[config.mk]
export PLATFORM = ihp-sg13g2
export DESIGN_NAME = any1_bitfield_packer
export DESIGN_NICKNAME = d
export VERILOG_FILES = /design/src/rtl/any1_pkg.sv /design/src/rtl/any1_bfmask.sv /design/src/rtl/any1_bitfield_packer.sv
export SDC_FILE = /design/constraint.sdc
export NUM_CORES = 1
export LEC_CHECK = 0
export ABC_AREA = 1
export BUFFER_PORTS_ARGS = -buffer_cell sg13g2_buf_4
export CAP_MARGIN = 0
export CORE_UTILIZATION = 39
export CTS_CLUSTER_SIZE = 6
export DETAILED_ROUTE_END_ITERATION = 8
export PLACE_DENSITY_LB_ADDON = 0.15
export SYNTH_ARGS = -nofsm -noshare
export SYNTH_HDL_FRONTEND = slang
export SYNTH_SLANG_ARGS = --single-unit
[constraint.sdc]
create_clock -name clk_i -period 3.9 [get_ports clk_i]
set_input_delay 0.585 -clock clk_i [delete_from_list [all_inputs] [get_ports clk_i]]
set_output_delay 0.585 -clock clk_i [all_outputs]
set_load 0.005 [all_outputs]
[src/rtl/any1_pkg.sv]
// Shared types and constants for the bitfield packer datapath.
package any1_pkg;

  localparam int PACK_FILL_W = 7;
  localparam int PACK_ACC_W  = 128;

  typedef enum logic [0:0] {
    EMPTY = 1'b0,
    HOLD  = 1'b1
  } PackOutState;

endpackage

[src/rtl/any1_bfmask.sv]
// Low-order mask generator: sets bits [wid_m1:0] of a 64-bit word.
module any1_bfmask (
  input  logic [5:0]  wid_m1,
  output logic [63:0] mask
);

  // Right-shift an all-ones word so exactly wid_m1+1 ones remain.
  always_comb begin
    mask = 64'hFFFF_FFFF_FFFF_FFFF >> (7'd63 - {1'b0, wid_m1});
  end

endmodule

[src/rtl/any1_bitfield_packer.sv]
// Packs a stream of 1..64-bit fields LSB-first into 64-bit words;
// a flush emits the residual partial word tagged with its bit count.
module any1_bitfield_packer
  import any1_pkg::*;
#(
  parameter int DWIDTH = 64
) (
  input  logic                   rst_i,
  input  logic                   clk_i,
  input  logic                   in_valid_i,
  output logic                   in_ready_o,
  input  logic [DWIDTH-1:0]      in_val_i,
  input  logic [5:0]             in_wid_i,
  input  logic                   flush_i,
  output logic                   flush_done_o,
  output logic                   out_valid_o,
  input  logic                   out_ready_i,
  output logic [DWIDTH-1:0]      out_data_o,
  output logic [PACK_FILL_W-1:0] out_bits_o,
  output logic                   out_last_o
);

  PackOutState                state_r;
  PackOutState                state_nxt_s;
  logic [PACK_ACC_W-1:0]      acc_r;
  logic [PACK_ACC_W-1:0]      acc_nxt_s;
  logic [PACK_ACC_W-1:0]      acc_sum_s;
  logic [PACK_FILL_W-1:0]     fill_r;
  logic [PACK_FILL_W-1:0]     fill_nxt_s;
  logic [PACK_FILL_W-1:0]     nf_s;
  logic [PACK_FILL_W-1:0]     w_s;
  logic [63:0]                fmask_s;
  logic [63:0]                zmask_s;
  logic [5:0]                 fill_m1_s;
  logic                       in_ready_s;
  logic                       fld_acc_s;
  logic                       flush_acc_s;
  logic                       load_s;
  logic [63:0]                ld_data_s;
  logic [PACK_FILL_W-1:0]     ld_bits_s;
  logic                       ld_last_s;
  logic [DWIDTH-1:0]          out_data_r;
  logic [PACK_FILL_W-1:0]     out_bits_r;
  logic                       out_last_r;
  logic                       flush_done_r;

  // fill_m1 wraps when fill is 0; the flush path never uses the mask then.
  assign fill_m1_s = fill_r[5:0] - 6'd1;

  any1_bfmask u_field_mask (
    .wid_m1 (in_wid_i),
    .mask   (fmask_s)
  );

  any1_bfmask u_flush_mask (
    .wid_m1 (fill_m1_s),
    .mask   (zmask_s)
  );

  // Handshake, accept qualification and accumulator next-state.
  always_comb begin
    in_ready_s  = (state_r == EMPTY) | out_ready_i;
    fld_acc_s   = in_valid_i & in_ready_s;
    flush_acc_s = flush_i & ~in_valid_i & in_ready_s;
    w_s         = {1'b0, in_wid_i} + 7'd1;
    nf_s        = fill_r + w_s;
    acc_sum_s   = acc_r | ({64'd0, in_val_i & fmask_s} << fill_r);
    acc_nxt_s   = acc_r;
    fill_nxt_s  = fill_r;
    load_s      = 1'b0;
    ld_data_s   = 64'd0;
    ld_bits_s   = 7'd0;
    ld_last_s   = 1'b0;
    if (fld_acc_s) begin
      if (nf_s >= 7'd64) begin
        load_s     = 1'b1;
        ld_data_s  = acc_sum_s[63:0];
        ld_bits_s  = 7'd64;
        acc_nxt_s  = {64'd0, acc_sum_s[127:64]};
        fill_nxt_s = nf_s - 7'd64;
      end else begin
        acc_nxt_s  = acc_sum_s;
        fill_nxt_s = nf_s;
      end
    end else if (flush_acc_s) begin
      if (fill_r != 7'd0) begin
        load_s    = 1'b1;
        ld_data_s = acc_r[63:0] & zmask_s;
        ld_bits_s = fill_r;
        ld_last_s = 1'b1;
      end else begin
        load_s    = 1'b0;
      end
      acc_nxt_s  = {PACK_ACC_W{1'b0}};
      fill_nxt_s = 7'd0;
    end else begin
      load_s = 1'b0;
    end
  end

  // Output-register FSM next state.
  always_comb begin
    state_nxt_s = state_r;
    case (state_r)
      EMPTY: begin
        if (load_s) begin
          state_nxt_s = HOLD;
        end else begin
          state_nxt_s = EMPTY;
        end
      end
      HOLD: begin
        if (load_s) begin
          state_nxt_s = HOLD;
        end else if (out_ready_i) begin
          state_nxt_s = EMPTY;
        end else begin
          state_nxt_s = HOLD;
        end
      end
      default: state_nxt_s = EMPTY;
    endcase
  end

  // State, accumulator and output registers.
  always_ff @(posedge clk_i) begin
    if (rst_i) begin
      state_r      <= EMPTY;
      acc_r        <= {PACK_ACC_W{1'b0}};
      fill_r       <= 7'd0;
      out_data_r   <= {DWIDTH{1'b0}};
      out_bits_r   <= 7'd0;
      out_last_r   <= 1'b0;
      flush_done_r <= 1'b0;
    end else begin
      state_r      <= state_nxt_s;
      acc_r        <= acc_nxt_s;
      fill_r       <= fill_nxt_s;
      flush_done_r <= flush_acc_s;
      if (load_s) begin
        out_data_r <= ld_data_s;
        out_bits_r <= ld_bits_s;
        out_last_r <= ld_last_s;
      end else begin
        out_data_r <= out_data_r;
        out_bits_r <= out_bits_r;
        out_last_r <= out_last_r;
      end
    end
  end

  // Port outputs; in_ready is the lone combinational path from out_ready.
  always_comb begin
    out_valid_o  = (state_r == HOLD);
    in_ready_o   = ~out_valid_o | out_ready_i;
    out_data_o   = out_data_r;
    out_bits_o   = out_bits_r;
    out_last_o   = out_last_r;
    flush_done_o = flush_done_r;
  end

endmodule

Yosys cells after proc, flatten, opt, wreduce, memory -nomap -nowiden
Index checks and enable logic that the tools add are counted.

operators by class
  add/subtract/negate cells = 6
  magnitude comparators = 1
  shift-type cells = 3
  mux-type cells = 23
  bitwise operators = 9
  reduce and logical (&&, ||, !) cells = 2

operator list
  operator               count
  $mux 128               3
  $mux 64                4
  $and 64x64->64         2
  $or 128x128->128       1
  $shl 64x7->128         1
  $shr 64x7->64 const A  2
  $mux 7                 7
  $sub 6x6->7 const A    2
  $mux 1                 8
  $add 6x1->7 const B    1
  $add 7x7->7            1
  $ge 7x7->1 const B     1
  $reduce_bool 7->1      1
  $sub 7x7->7 const B    1
  $sub 6x1->6 const B    1
  $and 1x1->1            3
  $not 1->1              2
  $pmux 1 s2             1
  $reduce_bool 2->1      1
  $or 1x1->1             1

word-level totals
  flip-flop bits (word level) = 209
  input port bits = 75
  output and inout port bits = 75
  logic and storage cells = 51

Longest topological paths before layout
Gate-level depths: netlist of run 1.

  depth in word-level cells = 7
  gate-level depth with buffers = 19
  depth with buffers taken out = 16

Modules after synthesis
A second synthesis of run 1 with hierarchy kept.

second synthesis, totals
  cells, all modules = 2,583
  area, all modules = 30,812.5 um^2

by module, submodules not included
  module                times used  cells an instance  area each (um^2)  sequential area each (um^2)
  any1_bitfield_packer  1           2,359              28,813.0          10,189.7
  any1_bfmask           2           112                999.7             0.0

Least setup slack after synthesis of run 1
Ideal clock, no wire load.

  path type = input -> register
  from = input port in_wid_i[0]
  to = register out_data_r[21] (netlist: out_data_o[21])
  setup time = 0.127 ns
  arrival = 1.735 ns
  required time = 3.773 ns
  setup slack = 2.038 ns
  cell stages on the path = 19
  path buffers = 4
  cells stage by stage = buf_8 -> nor2_2 -> nor2_2 -> a21oi_2 -> a21oi_2 -> nand2_2 -> o21ai_1 -> nand2_2 -> nand2_2 -> nand2_2 -> nand2_2 -> nand2_2 -> buf_8 -> nand2_2 -> buf_16 -> buf_8 -> nor2b_1 -> nor2b_2 -> a21oi_2

between the ends
  longest elaborated chain between the ends = 7
  elaborated cells between the ends (all ways) = 12
  classes of those cells = 3 x add/sub; 1 x order compare; 2 x shift; 4 x mux; 2 x bitwise

ends and longest elaborated chain
  element                 line                         text
  start: declaration      any1_bitfield_packer.sv:13   input logic [5:0] in_wid_i,
  $sub 6x6->7             any1_bfmask.sv:9             mask = 64'hFFFF_FFFF_FFFF_FFFF >> (7'd63 - {1'b0, wid_m1});
  $shr 64x7->64           any1_bfmask.sv:9
  $and 64x64->64          any1_bitfield_packer.sv:67   acc_sum_s = acc_r | ({64'd0, in_val_i & fmask_s} << fill_r);
  $shl 64x7->128          any1_bitfield_packer.sv:67
  $or 128x128->128        any1_bitfield_packer.sv:67
  $mux 64                 any1_bitfield_packer.sv:75   if (nf_s >= 7'd64) begin
  $mux 64                 any1_bitfield_packer.sv:74   if (fld_acc_s) begin
  end signal: assignment  any1_bitfield_packer.sv:131  out_data_r <= {DWIDTH{1'b0}};
  end signal: assignment  any1_bitfield_packer.sv:141  out_data_r <= ld_data_s;
  end signal: assignment  any1_bitfield_packer.sv:145  out_data_r <= out_data_r;
  end: declaration        any1_bitfield_packer.sv:42   logic [DWIDTH-1:0] out_data_r;

Parallel ways exist; a longest one is shown, timed or not.
A chain may end at the register's enable or synchronous reset.

Worst setup path in the final report of run 1
  from = register fill_r[1]
  to = register out_data_r[48] (netlist: out_data_o[48])

between the ends
  longest elaborated chain between the ends = 7
  elaborated cells between the ends (all ways) = 17
  classes of those cells = 3 x add/sub; 1 x order compare; 2 x shift; 8 x mux; 2 x bitwise; 1 x reduce/logical

ends and longest elaborated chain
  element                   line                         text
  start: declaration        any1_bitfield_packer.sv:28   logic [PACK_FILL_W-1:0] fill_r;
  start signal: assignment  any1_bitfield_packer.sv:138  fill_r <= fill_nxt_s;
  $sub 6x1->6               any1_bitfield_packer.sv:48   assign fill_m1_s = fill_r[5:0] - 6'd1;
  $sub 6x6->7               any1_bfmask.sv:9
  $shr 64x7->64             any1_bfmask.sv:9
  $and 64x64->64            any1_bitfield_packer.sv:88   ld_data_s = acc_r[63:0] & zmask_s;
  $mux 64                   any1_bitfield_packer.sv:86   if (fill_r != 7'd0) begin
  $mux 64                   any1_bitfield_packer.sv:85   end else if (flush_acc_s) begin
  $mux 64                   any1_bitfield_packer.sv:74

Parallel ways exist; a longest one is shown, timed or not.

==> impl_metrics.ini, run 1 <==
[logic_synthesis]
ys_seq_area_share_pct = 31.84
syn_inst = 2613
synth_most_common_cell = nand3_1
yosysUniqueCellTypes = 33
avgSynthCellArea_um2 = 12.25
synth_seq_cells = 208
ys_top_cells_by_area = dfrbpq_1 (32%), nand3_1 (18%), nand2_1 (13%)
ys_warn_count = 1
synth_ff_type = dfrbpq_1
yosys.area.top_type = dfrbpq_1
synth_common_cells = nand3_1 (635), nand2_1 (581), a21oi_1 (223)
synth_area_um2 = 32010
yosysTopAreaCellShare_pct = 31.84

[clocking]
ctsResizeCount = 0
htree_levels = 3
worstSkewPairLatency_ps = 270
clock_sinks = 208
worst_setup_hold_path_clk_slew_ps = 30
ctsRootBufferMaster = buf_16
clockBufferDepth = 3
cts_tree = built
cts_buffers = 44
cts_setup_buffers = 0
cts_hold_buf = 0

[layout]
syn2layout_area_growth_pct = 15.54
final_nets = 3149
n_antenna_cell = 0
design_area_um2 = 36980
n_fill_cell = 5284
drive_above_1_share_pct = 12.31

[timing]
drv_fanout = 0
rsz0062_at_grt = false
hold_viol_final = 0
skew_ps = 9.852
final-setup-viol-count = 0
tns_ps = 0
slew_viol_final = 0
fin_crit_ps = 2659
worst_slew_pin_slew_ps = 549.9
min_period_over_period_pct = 68.18
relSlewSlack_pct = 78.07
fmax_mhz = 376.1

[global_routing]
globalRouteOverflowTotal = 0
grt_antenna_before_repair = 0
grt_pass1_vias = 19125
grt_usage_pct = 12.61
grt_pass1_wl_um = 146800
grt_max_degree = 9

[critical_path]
path_class = reg -> reg
cpMaxStageDelayCell = nand2_1
crit_family = simple AND/OR/NAND/NOR gates
cp_slowest_stage_delay_ps = 390
path_cells = nor2_2 > inv_2 > nor2_1 > buf_1 > inv_4 > o21ai_1 > nand2_1 > nor2_1 > buf_1 > inv_1 > o21ai_1 > nand2_1 > a21oi_1
cp_data_required_time_ps = 4040
startpoint_type = flip-flop
crit_buf_inv = 5
worstPathArrival_ps = 2800
path_max_fanout = 8
critPathCaptureType = flip-flop

[drt]
route.vias.total = 19690
detail_route.wl_per_cell_um = 32.61
ant_nets = 0
viasPerCell = 6.397
first_pass_iters = 5
wl_um = 100400
drc = 0
drt_iter0_drc = 1692

[floorplanning]
die_area_um2 = 103300
placementRows = 75
core_area_um2 = 81100
taps = 0
die_height_um = 321.5
fp.dieW_um = 321.5
ioPinCount = 150
start_util_pct = 39.46

[placement]
dpl.hpwl_um = 85490
gp_congestion = 0.5682
placed_cell_area_um2 = 34750
io_buffers = 149

[run]
max-cap-violations = 0

[power]
vdd_drop_max_mv = 5.026
leakage_uw = 2.888
power.density_nw_per_um2 = 208.3

[status]
outcome = completed

[worst_hold_path]
hp-class = reg -> reg
metrics by stage:
| stage | hold WS, ps | total power (µW) | utilization (%) | worst slack (ps) | cells |
|---|---|---|---|---|---|
| 5_1_grt | 291.4 | 7985 | 45.60 | 1090 | 3078 |
| 4_1_cts | 285.2 | 7672 | 45.60 | 1333 | 3078 |
| 6_report | 286.3 | 7701 | 45.60 | 1241 | 3078 |
| 3_5_place_dp | 277.1 | 5043 | 42.85 | 1137 | 3028 |
| 2_1_floorplan | 262.6 | 4426 | - | 2038 | 2820 |
| 3_3_place_gp | 276.2 | 5032 | 42.85 | 1143 | 3028 |
layout make-up:
class | instances | area [µm²] | area share, %
inverter | 127 | 774.7 | 2.095
clock inverter | 1 | 7.258 | 0.01963
tie | 208 | 1510 | 4.082
timing repair buffer | 422 | 4146 | 11.21
multi-input combinational | 2063 | 18130 | 49.03
clock buffer | 49 | 2223 | 6.010
sequential | 208 | 10190 | 27.56
final timing paths:
kind / cells past startpoint / to / slack [ps] / startpoint
setup reg to reg: 13 / out_data_o[48] / 1240 / fill_r[1]
hold reg to reg: 1 / acc_r[122] / 290 / acc_r[122]
setup / recovery: 13 / out_data_o[48] / 1240 / fill_r[1]
hold / removal: 1 / acc_r[122] / 290 / acc_r[122]
metal layers:
layer,GRT usage [%],vias to the layer above,routed length (µm)
Metal4,0.4900,25,5971
Metal3,20.01,816,44520
Metal5,0.1702,-,497
Metal2,30.75,9225,49390
Metal1,-,9624,-
cell families after synthesis:
family / count (synthesis) / synth area share (%)
other: 1 / 0.02268
AO/OA/AOI/OAI: 383 / 11.78
flip-flops: 208 / 31.84
XOR/XNOR: 4 / 0.1814
buffers and inverters: 341 / 11.50
AND/OR/NAND/NOR: 1676 / 44.68
layout by cell type (no fill, tap or decap), drive strengths merged:
cell type / n
a22oi: 35
nand2: 662
buf: 471
a21oi: 248
xnor2: 1
and2: 1
and3: 4
o21ai: 73
a21o: 27
tiehi: 208
xor2: 3
nand3: 635
nand2b: 37
inv: 128
nor3: 24
nor2: 197
nand3b: 23
dfrbpq: 208
nand4: 20
nor2b: 73
state kept, by name, summed over array words and instances (netlist names):
register and flops:
out_valid_o 1, flush_done_o 1, fill_r 6, acc_r 128
out_last_o 1, out_data_o 64, out_bits_o 7
power by group:
part | total [µW] | internal [µW] | switching (µW)
clock network | 2630 | 1820 | 803
registers | 3180 | 3100 | 73.1
logic | 1890 | 573 | 1320
worst register-to-register path, delay by kind of cell (launching register included):
family                 cells  stage delay [ps]
AO/OA/AOI/OAI              3              530
buffers and inverters      5              720
AND/OR/NAND/NOR            5              980
flip-flops                 1              300
Note: power is estimated with default switching activity, not from simulation.
==> run 2, diff against run 1 <==
==> constraint.sdc (replaced) <==
create_clock -name clk_i -period 2.3 [get_ports clk_i]
set_input_delay 0.345 -clock clk_i [delete_from_list [all_inputs] [get_ports clk_i]]
set_output_delay 0.345 -clock clk_i [all_outputs]
set_load 0.005 [all_outputs]
==> run 2 against run 1 <==
  * Register-to-register slack worse by 1100 ps
  * Sequential share of layout area down 0.58 points
  * Non-clock buffer count up 77
  * Final cell count up 2.5%
  * Global-route usage up 0.33 points
  * Clock power up 70%
  * Largest cell class unchanged
  * Highest routed layer unchanged
==> impl_metrics.ini, run 2 (same netlist as run 1, synthesis figures left out) <==
[critical_path]
cp_data_required_time_ps = 2440
startpoint_type = input port
r2r_start = fill_r[3]
worstPathArrival_ps = 2310
regToRegSetupSlack_ps = 150
critPathCaptureType = flip-flop
path_max_fanout = 8
path_class = in -> reg
r2r-end = acc_r[124]
reg2reg_depth = 11

[drt]
route.vias.total = 20165
ant_nets = 0
detail_route.wl_per_cell_um = 32.59
drc = 0
wl_um = 102800
drt_iter0_drc = 1626
metal2_length_um = 51020
viasPerCell = 6.391
first_pass_iters = 5
metal4_length_um = 5703
metal3WireLength_um = 45980

[clocking]
clock_sinks = 208
cts_hold_buf = 0
htree_levels = 3
cts_tree = built
cts_buffers = 44
worstSkewPairLatency_ps = 270
ctsRootBufferMaster = buf_16
clockBufferDepth = 3
worst_setup_hold_path_clk_slew_ps = 20

[power]
p_seq_share_pct = 40.8
vdd_drop_max_mv = 31.11
clkPwrFrac_pct = 33.8
internal_power_uw = 9400
leakage_uw = 2.856
combPwrFrac_pct = 25.4
power.density_nw_per_um2 = 349.4
p_sw_share_pct = 28.75
p_switching_uw = 3794
power.total_uw = 13200

[floorplanning]
placementRows = 75
taps = 0
core_area_um2 = 81100
ioPinCount = 150
die_area_um2 = 103300
start_util_pct = 39.46
die_height_um = 321.5
fp.dieW_um = 321.5

[status]
outcome = completed

[layout]
largest_reg_flops = 128
design_area_um2 = 37770
drive_above_1_share_pct = 14.01
layout_commonest_cell = nand3_1
syn2layout_area_growth_pct = 18.00
final_nets = 3226
multi_input_area_um2 = 18140
n_fill_cell = 5215
n_antenna_cell = 0
regArea_um2 = 10190
mostFrequentLayoutCells = nand3_1 (635), nand2_1 (580), buf_1 (289)
top_register = acc_r

[global_routing]
grt_pass1_vias = 19615
grt_usage_pct = 12.94
grt_max_degree = 9
grt_pass1_wl_um = 151000
globalRouteOverflowTotal = 0
grt_antenna_before_repair = 0

[timing]
skew_ps = 7.953
fin_crit_ps = 2174
worst_slew_pin_slew_ps = 374.0
final-setup-viol-count = 0
min_period_over_period_pct = 94.51
tns_ps = 0
fmax_mhz = 460.1
slew_viol_final = 0
drv_fanout = 0
hold_viol_final = 0
relSlewSlack_pct = 85.08
rsz0062_at_grt = false

[worst_hold_path]
hold-path-cell-count = 2
min_to = out_data_o[0]
min_from = rst_i
hp-class = in -> reg

[placement]
placed_cell_area_um2 = 35520
gp_congestion = 0.5739
dpl.hpwl_um = 87700
io_buffers = 149

[run]
max-cap-violations = 0
## run 2: cell count changes in the layout (fill, tap and decap cells not counted), moves of 2 or more
cell    previous run  this run
buf_4            149       156
nor2_1           177       175
nor2_2            20        22
buf_1            272       289
buf_8              0         5
buf_2              1        49
## run 2: worst max path at each step
stage	startpoint	end	slack (ps)	depth (start not counted)
after floorplan	in_wid_i[0]	out_data_o[21]	680	19
after detailed placement	in_wid_i[1]	out_data_o[54]	-10	14
after CTS	fill_r[1]	out_data_o[28]	140	16
final	in_wid_i[1]	out_data_o[54]	130	14
after global placement	in_wid_i[1]	out_data_o[54]	-40	14
after global routing	fill_r[0]	out_data_o[54]	6	13
## run 2: through the flow
stage | cells | hold WS (ps) | setup slack (ps) | utilization, %
floorplan | 2820 | 262.6 | 678.1 | -
global placement | 3105 | 276.3 | -39.59 | 43.79
detailed placement | 3105 | 278.8 | -12.82 | 43.79
CTS | 3155 | 222.9 | 142.2 | 46.54
global route | 3155 | 222.2 | 5.638 | 46.57
finish | 3155 | 260.8 | 126.4 | 46.57
## run 2: what timing repair did
| item | in CTS | in global routing |
|---|---|---|
| endpoints found under the setup margin | 0 | 61 |
| resized for setup | 0 | 8 |
| setup buffers | 0 | 0 |
## run 2: final cells by class
| class | instances | area share [%] |
|---|---|---|
| clock buffers | 49 | 5.885 |
| clock inverters | 1 | 0.01922 |
| inverters | 127 | 2.051 |
| multi-input cells | 2063 | 48.03 |
| flip-flops and latches | 208 | 26.98 |
| tie cells | 208 | 3.997 |
| repair buffers | 499 | 13.04 |
## run 2: per-layer routing
layer	vias up	global-route usage, %	share of wire, %
Metal4	21	0.4982	5.5
Metal1	9788	-	-
Metal2	9499	31.66	50
Metal5	-	0	0.12
Metal3	857	20.64	45
## run 2: power groups by stage
stage	Clock [µW]	Combinational, µW	Sequential (µW)
detailed placement	0	3250	5420
global placement	0	3240	5420
floorplan	0	2140	5370
CTS	4470	3260	5380
finish	4460	3350	5390
global route	4620	3640	5400
## run 2: critical path, cell delays in order
cell	delay, ps
buf_4	80
buf_2	130
nand3_1	320
nand2_1	190
nand3_1	130
nand3_1	80
nand3_1	120
nand3_1	80
nand2_1	120
nand2_1	110
nand3_1	240
nand3_1	160
nand2_1	110
a21oi_1	80
